===== config.mk =====
export PLATFORM = asap7
export DESIGN_NAME = fetch_ctrl_flat
export DESIGN_NICKNAME = d
export VERILOG_FILES = /design/src/rtl/fetch_pkg.sv /design/src/rtl/fetch_ctrl_if.sv /design/src/rtl/fetch_perf_cnt.sv /design/src/rtl/fetch_ctrl.sv /design/src/flat_wrapper.sv
export SDC_FILE = /design/constraint.sdc
export NUM_CORES = 1
export LEC_CHECK = 0
export ABC_AREA = 1
export BUFFER_PORTS_ARGS = -buffer_cell BUFx2_ASAP7_75t_R
export CORE_ASPECT_RATIO = 0.75
export CORE_UTILIZATION = 25
export CORNER = BC
export DETAILED_ROUTE_END_ITERATION = 16
export SYNTH_ARGS = -nofsm -noshare
export SYNTH_HDL_FRONTEND = slang
export SYNTH_HIERARCHICAL = 1
export SYNTH_MINIMUM_KEEP_SIZE = 0
export SYNTH_SLANG_ARGS = --single-unit
export TNS_END_PERCENT = 5

===== constraint.sdc =====
# times in ps, capacitances in fF
create_clock -name clk_i -period 320 [get_ports clk_i]
set_input_delay 16 -clock clk_i [delete_from_list [all_inputs] [get_ports clk_i]]
set_output_delay 16 -clock clk_i [all_outputs]
set_load 0.5 [all_outputs]

===== src/rtl/fetch_pkg.sv =====
// Purpose: shared types and constants for the instruction-fetch sequencer.
// Latency: n/a (declarations only).
// Backpressure: n/a.
package fetch_pkg;

    // Fetch sequencer states. Only one memory request is outstanding at a time.
    typedef enum logic [1:0] {
        IDLE = 2'd0,
        REQ  = 2'd1,
        WAIT = 2'd2,
        HOLD = 2'd3
    } fetch_state_e;

    // Sequential fetch advances by one 32-bit instruction word.
    localparam int unsigned PC_INC = 4;

    // Default first fetch address after reset.
    localparam logic [31:0] DEFAULT_RESET_PC = 32'h0000_0000;

endpackage


===== src/rtl/fetch_ctrl_if.sv =====
// Purpose: instruction-memory request/response and decode handoff bundle.
// Latency: n/a (wires only).
// Backpressure: imem_ready_i stalls a request; decode_ready_i holds a delivered instruction.
//
// master: fetch sequencer side; slave: memory + decode side.
interface fetch_ctrl_if #(
    parameter int PC_WIDTH    = 32,
    parameter int INSTR_WIDTH = 32
);
    // instruction memory request channel
    logic                   imem_req_o;
    logic [PC_WIDTH-1:0]    imem_addr_o;
    logic                   imem_ready_i;
    // instruction memory response channel (one response per accepted request)
    logic                   imem_rvalid_i;
    logic [INSTR_WIDTH-1:0] imem_rdata_i;
    // decode handoff
    logic [INSTR_WIDTH-1:0] instr_o;
    logic [PC_WIDTH-1:0]    instr_pc_o;
    logic                   instr_valid_o;
    logic                   decode_ready_i;

    modport master (
        output imem_req_o, imem_addr_o, instr_o, instr_pc_o, instr_valid_o,
        input  imem_ready_i, imem_rvalid_i, imem_rdata_i, decode_ready_i
    );

    modport slave (
        input  imem_req_o, imem_addr_o, instr_o, instr_pc_o, instr_valid_o,
        output imem_ready_i, imem_rvalid_i, imem_rdata_i, decode_ready_i
    );
endinterface


===== src/rtl/fetch_perf_cnt.sv =====
// Purpose: delivered-instruction and redirect performance counters.
// Latency: counts visible one cycle after the counted event.
// Backpressure: none; counts every cycle its increment input is high.
//
// Ports: clk_i/rst_i (sync, active-high), fetch_inc/flush_inc event strobes,
//        fetch_count/flush_count 32-bit free-running wrapping counters.
module fetch_perf_cnt (
    input  logic        clk_i,
    input  logic        rst_i,
    input  logic        fetch_inc,
    input  logic        flush_inc,
    output logic [31:0] fetch_count,
    output logic [31:0] flush_count
);

    always_ff @(posedge clk_i) begin
        if (rst_i) begin
            fetch_count <= '0;
            flush_count <= '0;
        end else begin
            // both wrap silently at 2^32
            if (fetch_inc) fetch_count <= fetch_count + 32'd1;
            if (flush_inc) flush_count <= flush_count + 32'd1;
        end
    end

endmodule


===== src/rtl/fetch_ctrl.sv =====
// Purpose: fetch sequencer owning the fetch PC; one imem request at a time, hands instructions to decode.
// Latency: REQ -> WAIT -> HOLD, best case one instruction per 3 cycles with single-cycle memory.
// Backpressure: imem_ready_i low holds the request; decode_ready_i low holds the instruction and blocks new requests.
//
// Ports:
//   clk_i, rst_i          clock and synchronous active-high reset
//   stall_i               hazard hold; gates IDLE->REQ and WAIT/HOLD exits to REQ
//   ex_*                  EX-stage control-flow status; any taken redirect reloads the PC
//   pc_src_o, jalr_pc_src_o  combinational PC mux selects
//   next_pc_i             redirect target from the PC mux
//   bus                   fetch_ctrl_if.master: imem request/response and decode handoff
//   fetch_count_o, flush_count_o  perf counters, live only with FETCH_PERF_CNT_EN defined
//
// Build option: FETCH_PERF_CNT_EN enables the counters; otherwise they read as 0.
module fetch_ctrl
    import fetch_pkg::*;
#(
    parameter int                  PC_WIDTH    = 32,
    parameter int                  INSTR_WIDTH = 32,
    parameter logic [PC_WIDTH-1:0] RESET_PC    = PC_WIDTH'(DEFAULT_RESET_PC)
) (
    input  logic                clk_i,
    input  logic                rst_i,
    input  logic                stall_i,
    input  logic                ex_valid_i,
    input  logic                ex_branch_taken_i,
    input  logic                ex_jal_i,
    input  logic                ex_jalr_i,
    output logic                pc_src_o,
    output logic                jalr_pc_src_o,
    input  logic [PC_WIDTH-1:0] next_pc_i,
    fetch_ctrl_if.master        bus,
    output logic [31:0]         fetch_count_o,
    output logic [31:0]         flush_count_o
);

    fetch_state_e           state;
    logic [PC_WIDTH-1:0]    fetch_pc;
    logic                   kill;       // in-flight response belongs to the wrong path
    logic                   req_q;
    logic                   instr_valid_q;
    logic [INSTR_WIDTH-1:0] instr_q;
    logic [PC_WIDTH-1:0]    instr_pc_q;

    logic redirect;
    logic handshake;

    // JALR selects its own mux input and overrides the branch/JAL select.
    assign redirect      = ex_valid_i & (ex_branch_taken_i | ex_jal_i | ex_jalr_i);
    assign pc_src_o      = ex_valid_i & (ex_branch_taken_i | ex_jal_i) & ~ex_jalr_i;
    assign jalr_pc_src_o = ex_valid_i & ex_jalr_i;

    // A redirect in the same cycle wins over decode accepting the held instruction.
    assign handshake = instr_valid_q & bus.decode_ready_i & ~redirect;

    assign bus.imem_req_o    = req_q;
    assign bus.imem_addr_o   = fetch_pc;
    assign bus.instr_o       = instr_q;
    assign bus.instr_pc_o    = instr_pc_q;
    assign bus.instr_valid_o = instr_valid_q;

    always_ff @(posedge clk_i) begin
        if (rst_i) begin
            state         <= IDLE;
            fetch_pc      <= RESET_PC;
            kill          <= 1'b0;
            req_q         <= 1'b0;
            instr_valid_q <= 1'b0;
            instr_q       <= '0;
            instr_pc_q    <= '0;
        end else begin
            // A redirect reloads the PC from any state; state-specific cleanup follows.
            if (redirect) begin
                fetch_pc <= next_pc_i;
            end

            case (state)
                IDLE: begin
                    // Responses to a request abandoned by reset land here and are ignored.
                    if (!stall_i) begin
                        state <= REQ;
                        req_q <= 1'b1;
                    end
                end

                REQ: begin
                    if (bus.imem_ready_i) begin
                        // Accepted; if redirected in the same cycle the reply is wrong-path.
                        state <= WAIT;
                        req_q <= 1'b0;
                        kill  <= redirect;
                    end
                    // Not accepted: stay in REQ; on redirect the new PC is presented next cycle.
                end

                WAIT: begin
                    if (bus.imem_rvalid_i) begin
                        kill <= 1'b0;
                        if (redirect) begin
                            state <= REQ;
                            req_q <= 1'b1;
                        end else if (kill) begin
                            state <= stall_i ? IDLE : REQ;
                            req_q <= ~stall_i;
                        end else begin
                            instr_q       <= bus.imem_rdata_i;
                            instr_pc_q    <= fetch_pc;
                            instr_valid_q <= 1'b1;
                            state         <= HOLD;
                        end
                    end else if (redirect) begin
                        kill <= 1'b1;
                    end
                end

                HOLD: begin
                    if (redirect) begin
                        instr_valid_q <= 1'b0;
                        state         <= REQ;
                        req_q         <= 1'b1;
                    end else if (handshake) begin
                        fetch_pc      <= fetch_pc + PC_WIDTH'(PC_INC);
                        instr_valid_q <= 1'b0;
                        state         <= stall_i ? IDLE : REQ;
                        req_q         <= ~stall_i;
                    end
                end

                default: begin
                    state <= IDLE;
                    req_q <= 1'b0;
                end
            endcase
        end
    end

`ifdef FETCH_PERF_CNT_EN
    fetch_perf_cnt u_perf_cnt (
        .clk_i       (clk_i),
        .rst_i       (rst_i),
        .fetch_inc   (handshake),
        .flush_inc   (redirect),
        .fetch_count (fetch_count_o),
        .flush_count (flush_count_o)
    );
`else
    assign fetch_count_o = '0;
    assign flush_count_o = '0;
`endif

endmodule


===== src/flat_wrapper.sv =====
// flat-port wrapper written by rule: the top's interface ports become plain ports
module fetch_ctrl_flat import fetch_pkg::*;
#(
    parameter int                  PC_WIDTH    = 32,
    parameter int                  INSTR_WIDTH = 32,
    parameter logic [PC_WIDTH-1:0] RESET_PC    = PC_WIDTH'(DEFAULT_RESET_PC)
)
  (clk_i, rst_i, stall_i, ex_valid_i, ex_branch_taken_i, ex_jal_i, ex_jalr_i, pc_src_o, jalr_pc_src_o, next_pc_i, fetch_count_o, flush_count_o, bus_imem_req_o, bus_imem_addr_o, bus_instr_o, bus_instr_pc_o, bus_instr_valid_o, bus_imem_ready_i, bus_imem_rvalid_i, bus_imem_rdata_i, bus_decode_ready_i);
  fetch_ctrl_if #(.PC_WIDTH(PC_WIDTH), .INSTR_WIDTH(INSTR_WIDTH)) bus_i ();
  input  logic clk_i;
  input  logic rst_i;
  input  logic stall_i;
  input  logic ex_valid_i;
  input  logic ex_branch_taken_i;
  input  logic ex_jal_i;
  input  logic ex_jalr_i;
  output logic pc_src_o;
  output logic jalr_pc_src_o;
  input  logic [PC_WIDTH-1:0] next_pc_i;
  output logic [31:0] fetch_count_o;
  output logic [31:0] flush_count_o;
  output wire logic [$bits(bus_i.imem_req_o)-1:0] bus_imem_req_o;
  output wire logic [$bits(bus_i.imem_addr_o)-1:0] bus_imem_addr_o;
  output wire logic [$bits(bus_i.instr_o)-1:0] bus_instr_o;
  output wire logic [$bits(bus_i.instr_pc_o)-1:0] bus_instr_pc_o;
  output wire logic [$bits(bus_i.instr_valid_o)-1:0] bus_instr_valid_o;
  input wire logic [$bits(bus_i.imem_ready_i)-1:0] bus_imem_ready_i;
  input wire logic [$bits(bus_i.imem_rvalid_i)-1:0] bus_imem_rvalid_i;
  input wire logic [$bits(bus_i.imem_rdata_i)-1:0] bus_imem_rdata_i;
  input wire logic [$bits(bus_i.decode_ready_i)-1:0] bus_decode_ready_i;
  assign bus_imem_req_o = bus_i.imem_req_o;
  assign bus_imem_addr_o = bus_i.imem_addr_o;
  assign bus_instr_o = bus_i.instr_o;
  assign bus_instr_pc_o = bus_i.instr_pc_o;
  assign bus_instr_valid_o = bus_i.instr_valid_o;
  assign bus_i.imem_ready_i = bus_imem_ready_i;
  assign bus_i.imem_rvalid_i = bus_imem_rvalid_i;
  assign bus_i.imem_rdata_i = bus_imem_rdata_i;
  assign bus_i.decode_ready_i = bus_decode_ready_i;
  fetch_ctrl #(.PC_WIDTH(PC_WIDTH), .INSTR_WIDTH(INSTR_WIDTH), .RESET_PC(RESET_PC)) u_core (.clk_i(clk_i), .rst_i(rst_i), .stall_i(stall_i), .ex_valid_i(ex_valid_i), .ex_branch_taken_i(ex_branch_taken_i), .ex_jal_i(ex_jal_i), .ex_jalr_i(ex_jalr_i), .pc_src_o(pc_src_o), .jalr_pc_src_o(jalr_pc_src_o), .next_pc_i(next_pc_i), .bus(bus_i), .fetch_count_o(fetch_count_o), .flush_count_o(flush_count_o));
endmodule

==> results of run 1 <==
[cells in the mapped netlist, types with 3 or more instances]
library cell / n
NAND3x1_ASAP7_75t_R: 5
OR3x1_ASAP7_75t_R: 3
DFFHQNx1_ASAP7_75t_R: 101
AOI22x1_ASAP7_75t_R: 7
AOI21x1_ASAP7_75t_R: 103
NOR2x1_ASAP7_75t_R: 53
NAND2x1_ASAP7_75t_R: 51
AND2x2_ASAP7_75t_R: 6
OR4x1_ASAP7_75t_R: 3
NOR3x1_ASAP7_75t_R: 3
NAND2x2_ASAP7_75t_R: 3
BUFx3_ASAP7_75t_R: 7
AND3x1_ASAP7_75t_R: 5
INVx1_ASAP7_75t_R: 113
BUFx2_ASAP7_75t_R: 90
AO21x1_ASAP7_75t_R: 61
XOR2x2_ASAP7_75t_R: 14
OAI21x1_ASAP7_75t_R: 57
BUFx4f_ASAP7_75t_R: 4
OA21x2_ASAP7_75t_R: 13
BUFx12f_ASAP7_75t_R: 4
[logic make-up (layout without fill, tap and decap cells)]
kind of cell    after synthesis  after routing  share of synthesized area
buf+inv                     223            418                      0.164
flops                       101            101                      0.346
xor+xnor                     14             14                     0.0264
compound gates              243            243                      0.312
simple gates                136            136                      0.151
other cells                   1             64                   0.000514
[cell usage in the layout (no fill, tap or decap), drive strengths merged]
master,netlist,layout
AND2,6,6
AND3,5,5
AO21,61,61
AOI21,103,103
AOI22,7,7
BUF,106,298
DFFHQN,101,101
INV,117,120
NAND2,54,54
NAND3,5,5
NOR2,55,55
NOR3,3,3
OA21,13,13
OA211,2,2
OAI21,57,57
OR2,2,2
OR3,3,3
OR4,3,3
TIELO,1,64
XOR2,14,14
[sequential cells by signal, summed over array words and instances, names as in the netlist]
register	cells
u_core/bus.imem_addr_o	32
u_core/bus.instr_o	32
u_core/bus.instr_pc_o	32
u_core/state	2
u_core/bus.imem_req_o	1
u_core/bus.instr_valid_o	1
u_core/kill	1
[stage by stage]
stage / utilization / total power [mW] / worst slack [ps]
2_1_floorplan: - / 0.917 / 131
3_3_place_gp: 0.289 / 0.987 / 88.7
3_5_place_dp: 0.289 / 0.988 / 83.5
4_1_cts: 0.319 / 1.39 / 87.5
5_1_grt: 0.319 / 1.43 / 76.7
6_report: 0.319 / 1.38 / 85.0
[metal layers]
metal	track usage	up-vias
M4	0.0287	168
M5	0.0240	0
M6	0	0
M7	0	-
M1	-	2650
M2	0.145	3400
M3	0.112	372
[power by group]
part / internal [mW] / total (mW) / leakage, nW / switching [mW]
clock network: 0.202 / 0.383 / 2.34 / 0.182
logic: 0.180 / 0.373 / 38.8 / 0.193
registers: 0.564 / 0.623 / 16.5 / 0.0582
total: 0.946 / 1.38 / 57.6 / 0.433
[worst max-delay path, delay by kind of cell, from the launching register on]
family | cells | cell delay (ps)
AND/OR/NAND/NOR | 3 | 92
flip-flops | 1 | 57
AO/OA/AOI/OAI | 2 | 31
buffers and inverters | 1 | 38
[final cells by class]
cell class                      count  share of cell area
Clock buffer                       12              0.0218
Multi-Input combinational cell    393               0.392
Timing Repair Buffer              286               0.199
Inverter                          117              0.0491
Sequential cell                   101               0.277
Clock inverter                      3             0.00288
Tap cell                          116              0.0318
Tie cell                           64              0.0263
[repair_timing]
| action | CTS | global route |
|---|---|---|
| hold buffers | 102 | 0 |
| setup buffers | 0 | 0 |
| hold endpoints to repair | 61 | 0 |
[path summary, 6_finish.rpt]
path / endpoint / slack (ps) / cells after the start
min reg2reg: u_core/bus.instr_o[23]$_SDFFE_PP0P_ / 36 / 1
max: u_core/bus.imem_addr_o[19]$_SDFF_PP0_ / 85 / 6
max reg2reg: u_core/bus.imem_addr_o[19]$_SDFF_PP0_ / 85 / 6
min: u_core/bus.imem_addr_o[2]$_SDFF_PP0_ / 4 / 3
==> impl_metrics.csv, run 1 <==
group,metric,value,unit
yosys,ys_async_sr_fraction,0,
route,routedLengthm2,895,um
critical_path,path_common_cell,"NOR2x1_ASAP7_75t_R",
route,route.antenna.remaining_nets,0,
critical_path,worst_ep_arrival_time,270,ps
yosys,count_of_state_elements_after_synthesis,101,
route,highest-signal-layer,"M5",
layout,stdcell_area,106,sq um
yosys,dominantRegCellSynth,"DFFHQNx1_ASAP7_75t_R",
yosys,number_of_warnings_issued_by_yosys,33,
critical_path,critical_path.endpoint_type,"register",
yosys,synth_area_leader_cell,"DFFHQNx1_ASAP7_75t_R",
critical_path,cp_slowest_cell,"DFFHQNx1_ASAP7_75t_R",
route,drt_pre_antenna_iters,3,
route,remaining_drc_errors,0,
hold_path,hp-start,"next_pc_i[2]",
critical_path,worstPathCellList,"NOR2x1 > NAND2x1 > NOR2x1 > BUFx3 > OA21x2 > AOI21x1",
global_route,global_route_wire_length_before_repair,3270,um
critical_path,r2r-start,"u_core/state[0]$_SDFFE_PP0P_",
cts,clkTransAtPathRegs,15,ps
global_route,grt.total_usage,0.0625,
cts,tritoncts_clock_tree,"built",
timing,setup-tns-final,0,ps
floorplan,io_pins,238,
route,initialDrtViolationCount,118,
yosys,syn-cell-area,85.1,sq um
layout,final-instance-count-excl-fill,1092,
timing,max_slew.worst_pin.slew,131,ps
place,dp.final_hpwl,1690,um
power,static_power_due_to_leakage,57.6,nW
power,ir_worst_vdd,3.85,mV
yosys,synth.area.top_cells,"DFFHQNx1_ASAP7_75t_R (35%), AOI21x1_ASAP7_75t_R (14%), OAI21x1_ASAP7_75t_R (7.8%)",
place,post-place-cells,975,
place,port_buffers,173,
timing,timing.slew.headroom,0.592,
critical_path,worst_setup_path_startpoint,"u_core/state[0]$_SDFFE_PP0P_",
yosys,avgSynthCellArea,0.119,sq um
global_route,pin_count_of_the_biggest_net_entering_global_routing,50,
cts,cts_made_buffers,9,
critical_path,critical_path_required,356,ps
critical_path,timing.setup.critical_path_class,"register to register",
cts,clock-root-buffer,"BUFx8_ASAP7_75t_R",
timing,min_period,235,ps
floorplan,initial_core_util,0.256,
cts,number_of_levels_in_the_clock_h_tree,3,
flow_run,drv_cap,0,
layout,diodes,0,
cts,resized_cells_post_cts,0,
run_status,outcome,"completed",
route,m4WireLength,195,um
timing,final.setup_skew,4.05,ps
route,vias,6590,
cts,clkSinkCount,101,
layout,seqCellArea,29.5,sq um
critical_path,cp_startpoint_kind,"register",
global_route,grt_overflow_total,0,
floorplan,core-area,333,sq um
yosys,synth.distinct_cells,28,
timing,final-max-slew-violation-count,0,
global_route,first_global_vias,6396,
route,routed_wirelength,2160,um
yosys,synth_top_cell_area_share,0.346,
cts,clock_tree_buf_depth,2,
route,via_per_inst,6.03,
layout,multiInputGateArea,41.6,sq um
place,gp_congestion,0.538,
route,route.m3.wl,940,um
route,wl_per_cell,1.98,um
floorplan,rows,58,
timing,setup_viol,0,
cts,worst_skew_late_latency,44,ps
floorplan,die_height,18.0,um
yosys,synth.yosys.seq_area_share,0.346,
hold_path,worst_hold_path_type,"input pin to register",
floorplan,die_x,23.3,um
timing,hold_viol,0,
floorplan,floorplan.die_area,419,sq um
layout,nNetsFinal,1046,
critical_path,critPathMaxStageDelay,57,ps
critical_path,critPathMaxFanout,16,
timing,worst_hold_slack,4.35,ps
timing,post-route-period-util,0.734,
layout,syn2layout_area_growth,24.8,%
power,power_per_cell_area,13000,nW/um^2
layout,fillers,1614,
yosys,syn_inst,718,
place,placed_cell_area,96.2,sq um
timing,rsz0062_at_grt,"false",
layout,post_route_cells_drive_above_1_share,0.357,
timing,max_freq,4260,MHz
Power figures use the tool's default switching activity.
==> run 2: changes to the inputs <==
--- a/config.mk
+++ b/config.mk
@@ -5,7 +5,7 @@
 export SDC_FILE = /design/constraint.sdc
 export NUM_CORES = 1
 export LEC_CHECK = 0
-export ABC_AREA = 1
+export ABC_AREA = 0
 export BUFFER_PORTS_ARGS = -buffer_cell BUFx2_ASAP7_75t_R
 export CORE_ASPECT_RATIO = 0.75
 export CORE_UTILIZATION = 25
==> constraint.sdc (replaced) <==
# times in ps, capacitances in fF
create_clock -name clk_i -period 190 [get_ports clk_i]
set_input_delay 9.5 -clock clk_i [delete_from_list [all_inputs] [get_ports clk_i]]
set_output_delay 9.5 -clock clk_i [all_outputs]
set_load 0.5 [all_outputs]
==> run 2 against run 1 <==
Against the previous run:
- the flow now finishes with violations (setup timing)
- worst hold slack worse by 0.60 ps
- synthesized cell count down 7.2%
- final cell count up 1.5%
- combinational power up 36%
- global-route usage up 0.31 points
- sequential share of layout area down 0.13 points
- register-to-register slack worse by 89 ps
- flip-flop and latch count unchanged
==> impl_metrics.csv, run 2 <==
group,metric,value,unit
critical_path,cp_startpoint_kind,"register",
timing,rsz0062_at_grt,"true",
timing,setup_viol,28,
yosys,number_of_warnings_issued_by_yosys,33,
timing,final.setup_skew,3.84,ps
floorplan,core-area,308,sq um
power,ir_worst_vdd,3.88,mV
cts,clkSinkCount,101,
cts,worst_skew_late_latency,51,ps
hold_path,worst_hold_path_type,"input pin to register",
timing,worst_hold_slack,3.75,ps
route,route.antenna.remaining_nets,0,
yosys,synth_common_cells,"INVx1_ASAP7_75t_R (109), DFFHQNx1_ASAP7_75t_R (101), BUFx2_ASAP7_75t_R (98), OA211x2_ASAP7_75t_R (76), OR2x2_ASAP7_75t_R (42)",
timing,max_freq,5160,MHz
layout,layout.cells.most_common_list,"BUFx2_ASAP7_75t_R (284), INVx1_ASAP7_75t_R (107), DFFHQNx1_ASAP7_75t_R (101), OA211x2_ASAP7_75t_R (76), TIELOx1_ASAP7_75t_R (64)",
timing,setup_slack,-3.97,ps
flow_run,drv_cap,0,
yosys,dominantRegCellSynth,"DFFHQNx1_ASAP7_75t_R",
layout,mostFrequentLayoutCell,"BUFx2_ASAP7_75t_R",
route,initialDrtViolationCount,136,
layout,diodes,0,
yosys,synth.distinct_cells,33,
route,remaining_drc_errors,0,
yosys,ys_async_sr_fraction,0,
run_status,violations,"setup timing",
route,routed_wirelength,2120,um
power,power_per_cell_area,18900,nW/um^2
critical_path,r2r-start,"u_core/state[1]$_SDFFE_PP0P_",
floorplan,rows,56,
critical_path,critical_path_required,240,ps
floorplan,initial_core_util,0.253,
layout,final-instance-count-excl-fill,1108,
timing,post-route-period-util,1.02,
floorplan,floorplan.die_area,387,sq um
yosys,synth.yosys.seq_area_share,0.378,
route,wl_per_cell,1.92,um
cts,tritoncts_clock_tree,"built",
layout,post_route_cells_drive_above_1_share,0.548,
global_route,grt_overflow_total,0,
place,dp.final_hpwl,1590,um
layout,seqCellArea,29.5,sq um
layout,multiInputGateArea,36.0,sq um
cts,clock-root-buffer,"BUFx4_ASAP7_75t_R",
floorplan,die_x,22.4,um
place,post-place-cells,975,
yosys,synthMostInstantiatedCell,"INVx1_ASAP7_75t_R",
floorplan,die_height,17.3,um
critical_path,worst_setup_path_startpoint,"u_core/state[1]$_SDFFE_PP0P_",
place,gp_congestion,0.546,
yosys,synth.area.top_cells,"DFFHQNx1_ASAP7_75t_R (38%), OA211x2_ASAP7_75t_R (11%), BUFx2_ASAP7_75t_R (9.2%)",
cts,number_of_levels_in_the_clock_h_tree,3,
critical_path,worstPathCellList,"BUFx3 > OR3x1 > OR3x2 > BUFx10 > OR2x2 > OA211x2",
timing,hold_viol,0,
layout,nNetsFinal,1066,
yosys,count_of_state_elements_after_synthesis,101,
yosys,synth_top_cell_area_share,0.378,
critical_path,timing.setup.critical_path_class,"register to register",
timing,timing.slew.headroom,0.766,
cts,clkTransAtPathRegs,25,ps
critical_path,critPathMaxStageDelay,40,ps
cts,clock_tree_buf_depth,2,
power,total_power,2.02,mW
critical_path,critical_path.endpoint_type,"register",
timing,final-max-slew-violation-count,0,
global_route,first_global_vias,6592,
global_route,global_route_wire_length_before_repair,3270,um
hold_path,hp-start,"bus_imem_rdata_i[26]",
layout,fillers,1477,
yosys,avgSynthCellArea,0.117,sq um
place,port_buffers,173,
critical_path,worst_ep_arrival_time,244,ps
run_status,outcome,"finished with violations",
yosys,syn-cell-area,77.9,sq um
route,drt_pre_antenna_iters,3,
cts,cts_made_buffers,9,
yosys,synth_area_leader_cell,"DFFHQNx1_ASAP7_75t_R",
power,static_power_due_to_leakage,73.6,nW
global_route,pin_count_of_the_biggest_net_entering_global_routing,45,
timing,max_slew.worst_pin.slew,75.0,ps
layout,syn2layout_area_growth,36.9,%
critical_path,cp_slowest_cell,"DFFHQNx1_ASAP7_75t_R",
floorplan,io_pins,238,
route,via_per_inst,6.18,
critical_path,critPathMaxFanout,35,
timing,min_period,194,ps
global_route,grt.total_usage,0.0657,
route,vias,6844,
yosys,syn_inst,666,
run 2: changes by cell type after synthesis, moves of 8 or more:
cell,previous run,this run
AND3x1_ASAP7_75t_R,5,23
XNOR2x2_ASAP7_75t_R,0,8
AO21x1_ASAP7_75t_R,61,13
NAND2x1_ASAP7_75t_R,51,40
AOI21x1_ASAP7_75t_R,103,4
OR4x1_ASAP7_75t_R,3,21
BUFx2_ASAP7_75t_R,90,98
OA211x2_ASAP7_75t_R,2,76
OAI21x1_ASAP7_75t_R,57,4
OA21x2_ASAP7_75t_R,13,27
NOR2x1_ASAP7_75t_R,53,12
OR3x1_ASAP7_75t_R,3,40
XOR2x2_ASAP7_75t_R,14,0
OR2x2_ASAP7_75t_R,2,42
run 2: path summary, 6_finish.rpt:
check,endpoint,slack [ps],depth (start not counted)
setup / recovery,u_core/bus.instr_o[31]$_SDFFE_PP0P_,-4,6
hold / removal,u_core/bus.instr_o[26]$_SDFFE_PP0P_,4,4
setup reg to reg,u_core/bus.instr_o[31]$_SDFFE_PP0P_,-4,6
hold reg to reg,u_core/bus.imem_req_o$_SDFFE_PP0P_,45,3
run 2: final cells by class:
class | instances | share of cell area
Clock buffer | 13 | 0.0193
Clock inverter | 2 | 0.00205
Inverter | 109 | 0.0449
Multi-Input combinational cell | 351 | 0.337
Sequential cell | 101 | 0.276
Tap cell | 112 | 0.0306
Tie cell | 64 | 0.0262
Timing Repair Buffer | 356 | 0.264
run 2: kinds of logic after synthesis:
kind of cell              Yosys count  synth area share
and+or+nand+nor                   208             0.247
DFF                               101             0.378
AOI/OAI and AO/OA                 133             0.195
other                               1          0.000561
xor gates and xnor gates            9            0.0187
buffers and inverters             214             0.162
run 2: timing repair:
item | CTS | global route
gates resized for setup | 2 | 9
setup buffers | 4 | 2
cloned | 1 | 0
setup endpoints to repair | 16 | 71
pin swaps | 9 | 32
hold buffers | 106 | 5
hold endpoints to repair | 69 | 5
run 2: per-stage QoR:
step | setup TNS, ps | worst slack (ps) | util | cell area (sq um)
after floorplan | -143 | -13.5 | - | 80.7
after global placement | -128 | -15.8 | 0.310 | 95.3
after detailed placement | -165 | -16.9 | 0.310 | 95.3
after CTS | -26.1 | -4.67 | 0.344 | 106
after global routing | -332 | -9.56 | 0.347 | 107
final | -58.5 | -3.97 | 0.347 | 107
run 2: critical path: cells and delay by family (launching register included):
family,cells,cell delay [ps]
buf+inv,2,41
simple gates,3,72
compound gates,1,25
flops,1,40
run 2: where the power goes:
group	switching, mW	internal [mW]	leakage (nW)
clock network	0.292	0.300	2.01
logic	0.216	0.293	55.1
registers	0.0330	0.887	16.5
run 2: metal layers:
metal  global-route usage  routed length (um)  share of wire
M2                  0.157                 931           0.44
M3                  0.115                 882           0.42
M4                 0.0259                 175          0.082
M5                 0.0260                 134          0.063
M6                      0                   0              0
M7                      0                   0              0
